**src/rtl/clock_disp_pkg.sv**
```systemverilog
// Shared constants, segment codes and types for the multiplexed clock display.
package clock_disp_pkg;

  localparam int unsigned NUM_DIGITS = 6;
  localparam int unsigned FIELD_W    = 8;
  localparam int unsigned BCD_W      = 4;
  localparam int unsigned SEG_W      = 7;
  localparam int unsigned DIV_W      = 16;

  // Active-low {g,f,e,d,c,b,a} patterns for digits 0..9
  localparam logic [SEG_W-1:0] SEG_DIGIT [10] = '{
    7'b1000000, 7'b1111001, 7'b0100100, 7'b0110000, 7'b0011001,
    7'b0010010, 7'b0000010, 7'b1111000, 7'b0000000, 7'b0010000
  };
  localparam logic [SEG_W-1:0] SEG_DASH  = 7'b0111111;
  localparam logic [SEG_W-1:0] SEG_BLANK = 7'b1111111;

  typedef logic [2:0] digit_idx_t;

  typedef struct packed {
    logic [FIELD_W-1:0] hour;
    logic [FIELD_W-1:0] minute;
    logic [FIELD_W-1:0] sec;
  } hms_t;

  function automatic logic [SEG_W-1:0] seg_encode(input logic [BCD_W-1:0] bcd);
    if (bcd > 4'd9) return SEG_BLANK;
    return SEG_DIGIT[bcd];
  endfunction

endpackage

```
**src/rtl/bin2bcd_2d.sv**
```systemverilog
// Combinational split of a binary value 0..99 into BCD tens and units.
module bin2bcd_2d
  import clock_disp_pkg::*;
(
  input  logic [FIELD_W-1:0] bin,
  output logic [BCD_W-1:0]   tens,
  output logic [BCD_W-1:0]   units
);

  assign tens  = BCD_W'(bin / 8'd10);
  assign units = BCD_W'(bin % 8'd10);

endmodule

```
**src/rtl/clock_display_scan.sv**
```systemverilog
// Six-digit HH:MM:SS multiplexed 7-segment scanner with tear-free frame snapshots.
// Optional `COLON_BLINK_EN: colon follows seconds parity instead of staying lit.
module clock_display_scan
  import clock_disp_pkg::*;
#(
  parameter int unsigned SCAN_DIV = 4
) (
  input  logic                  clk,
  input  logic                  resetn,
  input  logic [FIELD_W-1:0]    hour,
  input  logic [FIELD_W-1:0]    minute,
  input  logic [FIELD_W-1:0]    sec,
  output logic [SEG_W-1:0]      seg_n,
  output logic                  dp_n,
  output logic [NUM_DIGITS-1:0] an_n
);

  logic [DIV_W-1:0] div_q;
  digit_idx_t       idx_q;
  hms_t             snap_q;
  logic             load_q;

  logic [BCD_W-1:0] hour_t, hour_u, min_t, min_u, sec_t, sec_u;
  logic             div_wrap_c, frame_end_c;
  logic             hour_bad_c, min_bad_c, sec_bad_c;
  logic [BCD_W-1:0] digit_c;
  logic             dash_c;
  logic             colon_c;
  logic [SEG_W-1:0] seg_c;
  logic             dp_c;
  logic [NUM_DIGITS-1:0] an_c;

  bin2bcd_2d u_bcd_hour (.bin(snap_q.hour),   .tens(hour_t), .units(hour_u));
  bin2bcd_2d u_bcd_min  (.bin(snap_q.minute), .tens(min_t),  .units(min_u));
  bin2bcd_2d u_bcd_sec  (.bin(snap_q.sec),    .tens(sec_t),  .units(sec_u));

  assign div_wrap_c  = (div_q == DIV_W'(SCAN_DIV - 1));
  assign frame_end_c = div_wrap_c && (idx_q == digit_idx_t'(NUM_DIGITS - 1));

  assign hour_bad_c = (snap_q.hour   > 8'd23);
  assign min_bad_c  = (snap_q.minute > 8'd59);
  assign sec_bad_c  = (snap_q.sec    > 8'd59);

`ifdef COLON_BLINK_EN
  assign colon_c = snap_q.sec[0];
`else
  assign colon_c = 1'b0;
`endif

  // Digit selection for the current scan position
  always_comb begin
    digit_c = '0;
    dash_c  = 1'b0;
    dp_c    = 1'b1;
    case (idx_q)
      3'd0: begin digit_c = hour_t; dash_c = hour_bad_c; end
      3'd1: begin digit_c = hour_u; dash_c = hour_bad_c; dp_c = colon_c; end
      3'd2: begin digit_c = min_t;  dash_c = min_bad_c;  end
      3'd3: begin digit_c = min_u;  dash_c = min_bad_c;  dp_c = colon_c; end
      3'd4: begin digit_c = sec_t;  dash_c = sec_bad_c;  end
      3'd5: begin digit_c = sec_u;  dash_c = sec_bad_c;  end
      default: begin digit_c = '0; dash_c = 1'b0; end
    endcase
    seg_c = dash_c ? SEG_DASH : seg_encode(digit_c);
    an_c  = ~(NUM_DIGITS'(1) << (3'd5 - idx_q));
  end

  // First edge after reset only captures the snapshot; scanning starts on the next
  always_ff @(posedge clk or negedge resetn) begin
    if (!resetn) begin
      div_q  <= '0;
      idx_q  <= '0;
      snap_q <= '0;
      load_q <= 1'b1;
      seg_n  <= SEG_BLANK;
      dp_n   <= 1'b1;
      an_n   <= '1;
    end else if (load_q) begin
      snap_q <= '{hour: hour, minute: minute, sec: sec};
      load_q <= 1'b0;
    end else begin
      seg_n <= seg_c;
      dp_n  <= dp_c;
      an_n  <= an_c;
      if (div_wrap_c) begin
        div_q <= '0;
        idx_q <= (idx_q == digit_idx_t'(NUM_DIGITS - 1)) ? '0 : idx_q + 3'd1;
      end else begin
        div_q <= div_q + DIV_W'(1);
      end
      if (frame_end_c) snap_q <= '{hour: hour, minute: minute, sec: sec};
    end
  end

endmodule

```
**config.mk**
```make
export PLATFORM = ihp-sg13g2
export DESIGN_NAME = clock_display_scan
export DESIGN_NICKNAME = d
export VERILOG_FILES = /design/src/rtl/clock_disp_pkg.sv /design/src/rtl/bin2bcd_2d.sv /design/src/rtl/clock_display_scan.sv
export SDC_FILE = /design/constraint.sdc
export NUM_CORES = 1
export LEC_CHECK = 0
export ABC_AREA = 1
export BUFFER_PORTS_ARGS = -buffer_cell sg13g2_buf_2
export CAP_MARGIN = 20
export CORE_MARGIN = 30
export CORE_UTILIZATION = 35
export CTS_CLUSTER_SIZE = 8
export DETAILED_ROUTE_END_ITERATION = 10
export SYNTH_ARGS = -nofsm -noshare
export SYNTH_HDL_FRONTEND = slang
export SYNTH_SLANG_ARGS = --single-unit
```
**constraint.sdc**
```tcl
create_clock -name clk -period 7.01 [get_ports clk]
set_input_delay 0 -clock clk [delete_from_list [all_inputs] [get_ports clk]]
set_output_delay 0 -clock clk [all_outputs]
set_load 0.05 [all_outputs]
```
==> reports/metrics.yaml, run 1 <==
outcome: "complete, but fails checks"
failed_checks: "fanout limit"
track_usage_pct: 4.48
setup_viol: 0
wirelength_mm: 11.6
place_congestion: 0.493
power_leakage_nw: 637
fmax_ghz: 0.349
metal3_length_mm: 5.20
ant_nets: 0
cts_tree: "built"
die_area_sq_um: 36800
preCtsSetupSlack_ns: 4.20
vias_per_cell: 5.74
fanout_violations: 1
antenna_found_initial: 0
vias: 2992
wl_metal2_mm: 5.94
nWellTaps: 0
syn_area_sq_um: 6080
required_ns: 7.22
power.density_nw_per_um2: 192
instances_no_fill: 521
fill_cells: 1071
finalPower_mw: 1.40
postSynthCellCount: 427
start_util_pct: 36.0
syn_avg_cell_area_sq_um: 14.2
ys_warn_count: 1
cp-end-kind: "register"
drc: 0
rows: 34
skew_ns: 0.00427
ys.flop_type: "dfrbpq_1"
layout_commonest_cell: "nand2_1"
reg2reg_from: "idx_q[2]"
cts_buffer_depth: 2
synth.distinct_cells: 33
clock_latency_ns: 0.33
stdcell_area_sq_um: 7290
htree_levels: 4
critPathKind: "register to register"
grt_max_degree: 17
clk_pin_slew_worst_paths_ns: 0.03
die_w_um: 192
placed_area_sq_um: 6450
cts_made_buffers: 17
crit_arrival_ns: 3.08
final_cell_mix: "nand2_1, inv_1, dfrbpq_1, o21ai_1, buf_2"
start_kind: "register"
worst_slew_pin_slew_ns: 0.397
cts-root-buf: "buf_4"
pin_count: 40
drive_gt1_share_pct: 15.9
hold_class: "primary input to register"
first_pass_iters: 4
rsz0062_at_grt: "no"
area_growth_pct: 19.8
layout_min_cycle_time_ns: 2.87
fin_ws_ns: 4.14
drt_iter0_markers: 98
grt_pass1_vias: 3105
ys_ff_latch: 58
core_area_sq_um: 16900
wl_per_cell_um: 22.3
dpl.hpwl_mm: 8.99
path_max_fanout: 8
cap_viol_max_count: 0
portBuffers: 39
multi_input_area_sq_um: 2740
regArea_sq_um: 2840
wl_metal4_um: 484
report.final.hold_viol_count: 0
syn-num-nets: 453
antenna_cells: 0
min_period_over_period_pct: 40.9
r2r_slack_ns: 4.14
vdd_drop_max_uv: 4330
synth.yosys.seq_area_share_pct: 46.7
reg2reg_depth: 26
cts_sinks: 58
die_h_um: 192
nets: 543
tns_ns: 0
gr-total-overflow: 0
max_slew_margin_pct: 84.2
timing.rr.end: "seg_n[3]"
critPathCapture: "seg_n[3]"
grt_pass1_wl_mm: 18.7
cts_setup_buffers: 0
slew_violations: 0
worstSetupStartpoint: "idx_q[2]"
cts_resized: 0
dp_cells: 473
[power by group]
part	switching [mW]	internal [mW]
Combinational	0.358	0.202
Sequential	0.0340	0.533
Clock	0.0984	0.174
Total	0.490	0.909
[routing by layer]
metal | share of wire, % | GRT usage [%] | vias to the layer above
Metal5 | 0 | 0 | -
Metal4 | 4.2 | 0.254 | 0
Metal3 | 45 | 7.33 | 77
Metal2 | 51 | 10.7 | 1296
Metal1 | - | - | 1619
[repair_timing]
| action | CTS | global route |
|---|---|---|
| hold buffers | 25 | 0 |
| endpoints found under the hold margin | 29 | 0 |
| setup endpoints to repair | 0 | 0 |
[Yosys cell counts (8+ instances only)]
cell       n  area [sq um]
nand2_1   88           639
o21ai_1   40           363
nor2_1    37           269
nand2_2   13           142
a221oi_1  11           160
buf_1      8          58.1
dfrbpq_1  58          2840
inv_1     62           337
nand3_1   23           209
xnor2_1    9           131
a21oi_1   11          99.8
[worst min-delay path by stage]
stage | start | end | slack [ns] | cells after the start
2_1_floorplan | resetn | an_n[0] | 0.1 | 0
3_3_place_gp | sec[1] | snap_q[1] | 0.17 | 3
3_5_place_dp | sec[1] | snap_q[1] | 0.17 | 3
4_1_cts | sec[1] | snap_q[1] | 0.19 | 4
5_1_grt | hour[5] | snap_q[21] | 0.19 | 3
6_report | sec[5] | snap_q[5] | 0.22 | 4
[area by class of cell]
| type | count | area share (%) |
|---|---|---|
| Sequential cell | 58 | 39.0 |
| Multi-Input combinational cell | 291 | 37.6 |
| Timing Repair Buffer | 82 | 12.3 |
| Clock buffer | 17 | 5.38 |
| Inverter | 66 | 5.23 |
| Clock inverter | 6 | 0.448 |
| Tie cell | 1 | 0.0996 |
[stage by stage]
stage / hold WS (ns) / utilization (%)
floorplan: 0.0970 / -
global placement: 0.170 / 38.2
detailed placement: 0.171 / 38.2
CTS: 0.194 / 43.1
global route: 0.194 / 43.1
finish: 0.218 / 43.1
[kinds of logic after synthesis]
family	Yosys count	share of synthesized area [%]
simple gates	199	27.4
buf+inv	77	8.14
mux	7	2.09
flops	58	46.7
compound gates	69	11.7
xor+xnor	16	3.82
other cells	1	0.119
[state kept, by name (all words and copies together) (netlist names)]
register	count
snap_q	24
load_q	1
idx_q	3
an_n	6
div_q	16
dp_n	1
seg_n	7
[worst max-delay path, cell delays in order, from the launching register on]
cell,delay (ns)
dfrbpq_1,0.32
nand3_1,0.41
inv_1,0.08
a22oi_1,0.08
o21ai_1,0.06
nand2_1,0.09
o21ai_1,0.16
nand2b_1,0.12
nand2_1,0.06
nand2_1,0.09
xor2_1,0.17
nand2_1,0.08
nand2_1,0.06
nand2_1,0.10
nand2_1,0.05
nand2_1,0.07
nand2_1,0.06
nand2_1,0.08
nand2_1,0.04
nand2_1,0.05
a21o_1,0.16
nor2_2,0.10
nand2_2,0.05
nand2_1,0.05
nand2_2,0.05
nand3_1,0.05
nand2_1,0.04
Power figures use the tool's default switching activity.
==> run 2: changes to the inputs <==
==> constraint.sdc (replaced) <==
create_clock -name clk -period 2.7 [get_ports clk]
set_input_delay 0 -clock clk [delete_from_list [all_inputs] [get_ports clk]]
set_output_delay 0 -clock clk [all_outputs]
set_load 0.05 [all_outputs]
==> run 2 against run 1 <==
Compared with the run above: the flow still finishes with violations (fanout limit); clock-buffer cell count is the same; largest cell class unchanged; die area is the same; final cell count grew 9.0%; largest power group is now combinational logic.
==> reports/metrics.yaml, run 2 (synthesis results as in run 1) <==
fanout_violations: 1  # unchanged
power_leakage_nw: 617  # -3.1%
power.density_nw_per_um2: 502  # +160%
core_area_sq_um: 16900  # unchanged
outcome: "complete, but fails checks"
gr-total-overflow: 0  # unchanged
reg_top3: "snap_q: 24 flops, div_q: 16 flops, seg_n: 7 flops"
rows: 34  # unchanged
critPathKind: "register to register"
nWellTaps: 0  # unchanged
fin_ws_ns: 0.0767  # -4.07 ns
clock_latency_ns: 0.34  # about the same
crit_path_max_incr_delay_ns: 0.24  # -0.17 ns
wl_per_cell_um: 21.5  # -3.6%
max_slew_margin_pct: 84.7  # +0.47 points
holdWs_ns: 0.201  # -0.0172 ns
die_w_um: 192  # unchanged
layout_min_cycle_time_ns: 2.62  # -0.244 ns
drc: 0  # unchanged
wirelength_mm: 12.2  # +5.1%
crit_family: "simple AND/OR/NAND/NOR gates"
crit_arrival_ns: 2.83  # -0.25 ns
holdCritStartpoint: "hour[3]"
preCtsSetupSlack_ns: -0.0489  # -4.25 ns
die_h_um: 192  # unchanged
track_usage_pct: 4.46  # -0.024 points
fmax_ghz: 0.381  # +9.3%
cts-root-buf: "buf_4"
first_pass_iters: 5  # +1
cp-end-kind: "register"
skew_ns: 0.0101  # +0.00581 ns
largest_reg_flops: 24  # unchanged
dpl.hpwl_mm: 9.21  # +2.4%
holdPathStages: 4  # unchanged
required_ns: 2.91  # -4.31 ns
grt_pass1_vias: 3197  # +3.0%
ant_nets: 0  # unchanged
clk_pin_slew_worst_paths_ns: 0.03  # about the same
setup_viol: 0  # unchanged
nets: 590  # +8.7%
worst_slew_pin_slew_ns: 0.385  # -0.0118 ns
place_congestion: 0.497  # +0.71%
htree_levels: 4  # unchanged
vias: 3202  # +7.0%
cts_tree: "built"
crit_top_cell: "nand2_1"
hold_class: "primary input to register"
tns_ns: 0  # unchanged
cts_sinks: 58  # unchanged
antenna_found_initial: 0  # unchanged
holdPathEnd: "snap_q[19]"
start_util_pct: 36.0  # unchanged
final_cell_mix: "nand2_1, inv_1, buf_1, dfrbpq_1, buf_2"
reg2reg_depth: 27  # +3.8%
cap_viol_max_count: 0  # unchanged
pin_count: 40  # unchanged
cts_buffer_depth: 2  # unchanged
reg2reg_from: "idx_q[2]"
timing.rr.end: "seg_n[0]"
antenna_cells: 0  # unchanged
fill_cells: 1030  # -3.8%
failed_checks: "fanout limit"
vias_per_cell: 5.64  # -1.8%
drive_gt1_share_pct: 18.3  # +2.4 points
report.final.hold_viol_count: 0  # unchanged
die_area_sq_um: 36800  # unchanged
r2r_slack_ns: 0.08  # -4.07 ns
cts_made_buffers: 17  # unchanged
min_period_over_period_pct: 97.2  # +56 points
path_max_fanout: 7  # -1
area_growth_pct: 26.7
grt_max_degree: 17  # unchanged
layout_commonest_cell: "nand2_1"
slew_violations: 0  # unchanged
crit_buf_inv: 3  # +2
portBuffers: 39  # unchanged
critPathSlowestCell: "a221oi_1"
start_kind: "register"
vdd_drop_max_uv: 8840  # +100%
top_register: "snap_q"
grt_pass1_wl_mm: 18.8  # +0.50%
drt_iter0_markers: 132  # +35%
-- run 2: power breakdown --
group	total (mW)	internal [mW]	switching (mW)
Clock	0.706	0.452	0.254
Sequential	1.47	1.39	0.0795
Combinational	1.69	0.648	1.04
-- run 2: area by class of cell --
type,instances,area (sq um),area share [%]
inverter,66,381,4.94
multi-input combinational,291,2780,36.1
sequential,58,2850,36.9
timing repair buffer,129,1260,16.4
tie,1,7.26,0.0942
clock buffer,17,392,5.09
clock inverter,6,32.7,0.424
-- run 2: tightest hold or removal path, cell delays in order --
cell and delay, ns:
dlygate4sd3_1 0.36, buf_2 0.07, nand2_1 0.04, o21ai_1 0.04
-- run 2: worst max-delay path by stage --
stage	startpoint	end	slack, ns	depth (start not counted)
2_1_floorplan	idx_q[1]	seg_n[0]	0.38	29
3_3_place_gp	idx_q[0]	seg_n[0]	0.14	29
3_5_place_dp	idx_q[2]	seg_n[0]	-0.05	31
4_1_cts	idx_q[2]	seg_n[0]	0.009	31
5_1_grt	idx_q[1]	seg_n[0]	-0.11	27
6_report	idx_q[2]	seg_n[0]	0.08	27
-- run 2: per-layer routing --
layer   part of all wire (%)  wire [um]  global-route usage [%]  vias to the layer above
Metal4                   3.5        423                       0                        0
Metal3                    43       5310                    7.39                       84
Metal5                     0          0                       0                        -
Metal2                    53       6480                    10.8                     1413
Metal1                     -          -                       -                     1705
-- run 2: timing repair --
item / 4_1_cts / 5_1_grt
endpoints found under the setup margin: 6 / 7
endpoints found under the hold margin: 29 / 0
hold buffers: 25 / 0
pin swaps: 1 / 15
setup buffers: 3 / 30
gates resized for setup: 2 / 15
-- run 2: through the flow --
stage / power (mW) / util (%) / std cells / area, sq um
floorplan: 2.63 / - / 427 / 6080
global placement: 2.89 / 38.8 / 487 / 6560
detailed placement: 2.95 / 38.8 / 487 / 6560
CTS: 3.70 / 43.9 / 538 / 7420
global route: 4.10 / 45.6 / 568 / 7710
finish: 3.87 / 45.6 / 568 / 7710
==> run 3: changes to the inputs <==
--- a/config.mk
+++ b/config.mk
@@ -6,7 +6,7 @@
 export NUM_CORES = 1
 export LEC_CHECK = 0
 export ABC_AREA = 1
-export BUFFER_PORTS_ARGS = -buffer_cell sg13g2_buf_2
+export BUFFER_PORTS_ARGS = -buffer_cell sg13g2_buf_4
 export CAP_MARGIN = 20
 export CORE_MARGIN = 30
 export CORE_UTILIZATION = 35
==> run 3 against run 2 <==
Compared with the run above: the flow still finishes with violations (fanout limit); combinational power is 2% lower; via count is 1.8% lower; first-iteration DRC count is 23% higher; highest routed layer is now Metal5.
==> reports/metrics.yaml, run 3 (synthesis results as in run 1) <==
outcome: "complete, but fails checks"
failed_checks: "fanout limit"
skew_ns: 0.00571  # -0.00436 ns
required_ns: 2.91  # about the same
vias: 3144  # -1.8%
vdd_drop_max_uv: 19900  # +120%
reg_top3: "snap_q: 24 flops, div_q: 16 flops, seg_n: 7 flops"
cap_viol_max_count: 0  # unchanged
grt_pass1_wl_mm: 19.4  # +3.1%
hold_class: "primary input to register"
start_kind: "register"
critPathKind: "register to register"
top_register: "snap_q"
setup_viol: 0  # unchanged
cts_made_buffers: 17  # unchanged
cts_sinks: 58  # unchanged
cts_buffer_depth: 2  # unchanged
drt_iter0_markers: 162  # +23%
critPathSlowestCell: "dfrbpq_2"
clk_pin_slew_worst_paths_ns: 0.03  # about the same
portBuffers: 39  # unchanged
fanout_violations: 1  # unchanged
power.density_nw_per_um2: 490  # -2.3%
reg2reg_depth: 31  # +15%
die_area_sq_um: 36800  # unchanged
start_util_pct: 36.0  # unchanged
htree_levels: 4  # unchanged
layout_min_cycle_time_ns: 2.53  # -0.0922 ns
core_area_sq_um: 16900  # unchanged
min_period_over_period_pct: 93.7  # -3.4 points
place_congestion: 0.494  # -0.44%
preCtsSetupSlack_ns: 0.0173  # +0.0662 ns
antenna_cells: 0  # unchanged
wirelength_mm: 12.3  # +0.51%
vias_per_cell: 5.64  # +0.13%
final_cell_mix: "nand2_1, inv_1, dfrbpq_1, buf_1, buf_4"
grt_max_degree: 17  # unchanged
drc: 0  # unchanged
largest_reg_flops: 24  # unchanged
placed_area_sq_um: 6780  # +3.4%
nWellTaps: 0  # unchanged
report.final.hold_viol_count: 0  # unchanged
cts_tree: "built"
multi_input_area_sq_um: 2780  # -0.20%
holdWs_ns: 0.213  # +0.0124 ns
cp-end-kind: "register"
crit_arrival_ns: 2.74  # -0.09 ns
nets: 579  # -1.9%
crit_top_cell: "nand2_2"
power_leakage_nw: 614  # -0.40%
fmax_ghz: 0.395  # +3.6%
path_max_fanout: 5  # -2
fill_cells: 1026  # -0.39%
gr-total-overflow: 0  # unchanged
regArea_sq_um: 2850  # unchanged
wl_per_cell_um: 22.0  # +2.5%
max_slew_margin_pct: 82.4  # -2.3 points
layout_commonest_cell: "nand2_1"
clock_latency_ns: 0.33  # about the same
track_usage_pct: 4.63  # +0.17 points
holdPathStages: 4  # unchanged
stdcell_area_sq_um: 7810  # +1.4%
antenna_found_initial: 0  # unchanged
first_pass_iters: 4  # -1
fin_ws_ns: 0.169  # +0.0922 ns
drive_gt1_share_pct: 18.0  # -0.36 points
ant_nets: 0  # unchanged
pin_count: 40  # unchanged
area_growth_pct: 28.5
die_h_um: 192  # unchanged
slew_violations: 0  # unchanged
rows: 34  # unchanged
cts-root-buf: "buf_4"
crit_path_max_incr_delay_ns: 0.20  # -0.04 ns
die_w_um: 192  # unchanged
dpl.hpwl_mm: 9.30  # +0.99%
grt_pass1_vias: 3221  # +0.75%
worst_slew_pin_slew_ns: 0.442  # +0.0570 ns
run 3: changes by cell type in the layout (fill, tap and decap cells not counted):
cell / before / now
a21o_1: 0 / 1
buf_2: 43 / 3
nor2_2: 7 / 6
buf_8: 17 / 16
nor2_1: 33 / 34
buf_1: 59 / 50
a21o_2: 1 / 0
buf_4: 2 / 41
run 3: final timing paths:
path | startpoint | endpoint | slack (ns)
worst max-delay path | idx_q[1] | seg_n[3] | 0.17
worst min-delay path | hour[1] | snap_q[17] | 0.21
worst max register to register | idx_q[1] | seg_n[3] | 0.17
worst min register to register | seg_n[2] | seg_n[2] | 0.29
max in group asynchronous | resetn | seg_n[0] | 1.59
min in group asynchronous | resetn | snap_q[3] | 0.24
run 3: power breakdown:
group	switching, mW	total, mW	internal [mW]
clock	0.258	0.711	0.452
sequential	0.0830	1.47	1.39
combinational	1.01	1.65	0.637
total	1.35	3.83	2.48
run 3: per-stage QoR:
step	util (%)	instances	setup TNS, ns	power [mW]
finish	46.2	557	0	3.83
global route	46.2	557	-0.138	4.07
CTS	45.0	536	0	3.75
detailed placement	40.1	488	0	3.00
global placement	40.1	488	0	2.95
floorplan	-	427	0	2.63
run 3: worst max-delay path, delay by kind of cell, from the launching register on:
family / cells / cell delay (ns)
AND/OR/NAND/NOR: 28 / 1.94
AO/OA/AOI/OAI: 1 / 0.07
buffers and inverters: 2 / 0.19
flip-flops: 1 / 0.20
run 3: metal layers:
metal | routed length (um) | track usage (%) | up-vias
Metal5 | 4 | 0 | -
Metal4 | 432 | 0 | 2
Metal3 | 5360 | 7.69 | 78
Metal2 | 6480 | 11.2 | 1379
Metal1 | - | - | 1685
run 3: cell type report:
type	instances	area share [%]
Sequential cell	58	36.4
Multi-Input combinational cell	291	35.5
Timing Repair Buffer	118	17.6
Clock buffer	17	5.02
Inverter	66	4.88
Clock inverter	6	0.418
Tie cell	1	0.0929
run 3: timing repair:
item                                    CTS  global route
endpoints found under the setup margin    0             7
hold endpoints to repair                 28             0
hold buffers                             25             0
setup buffers                             0            21
gates resized for setup                   0            14
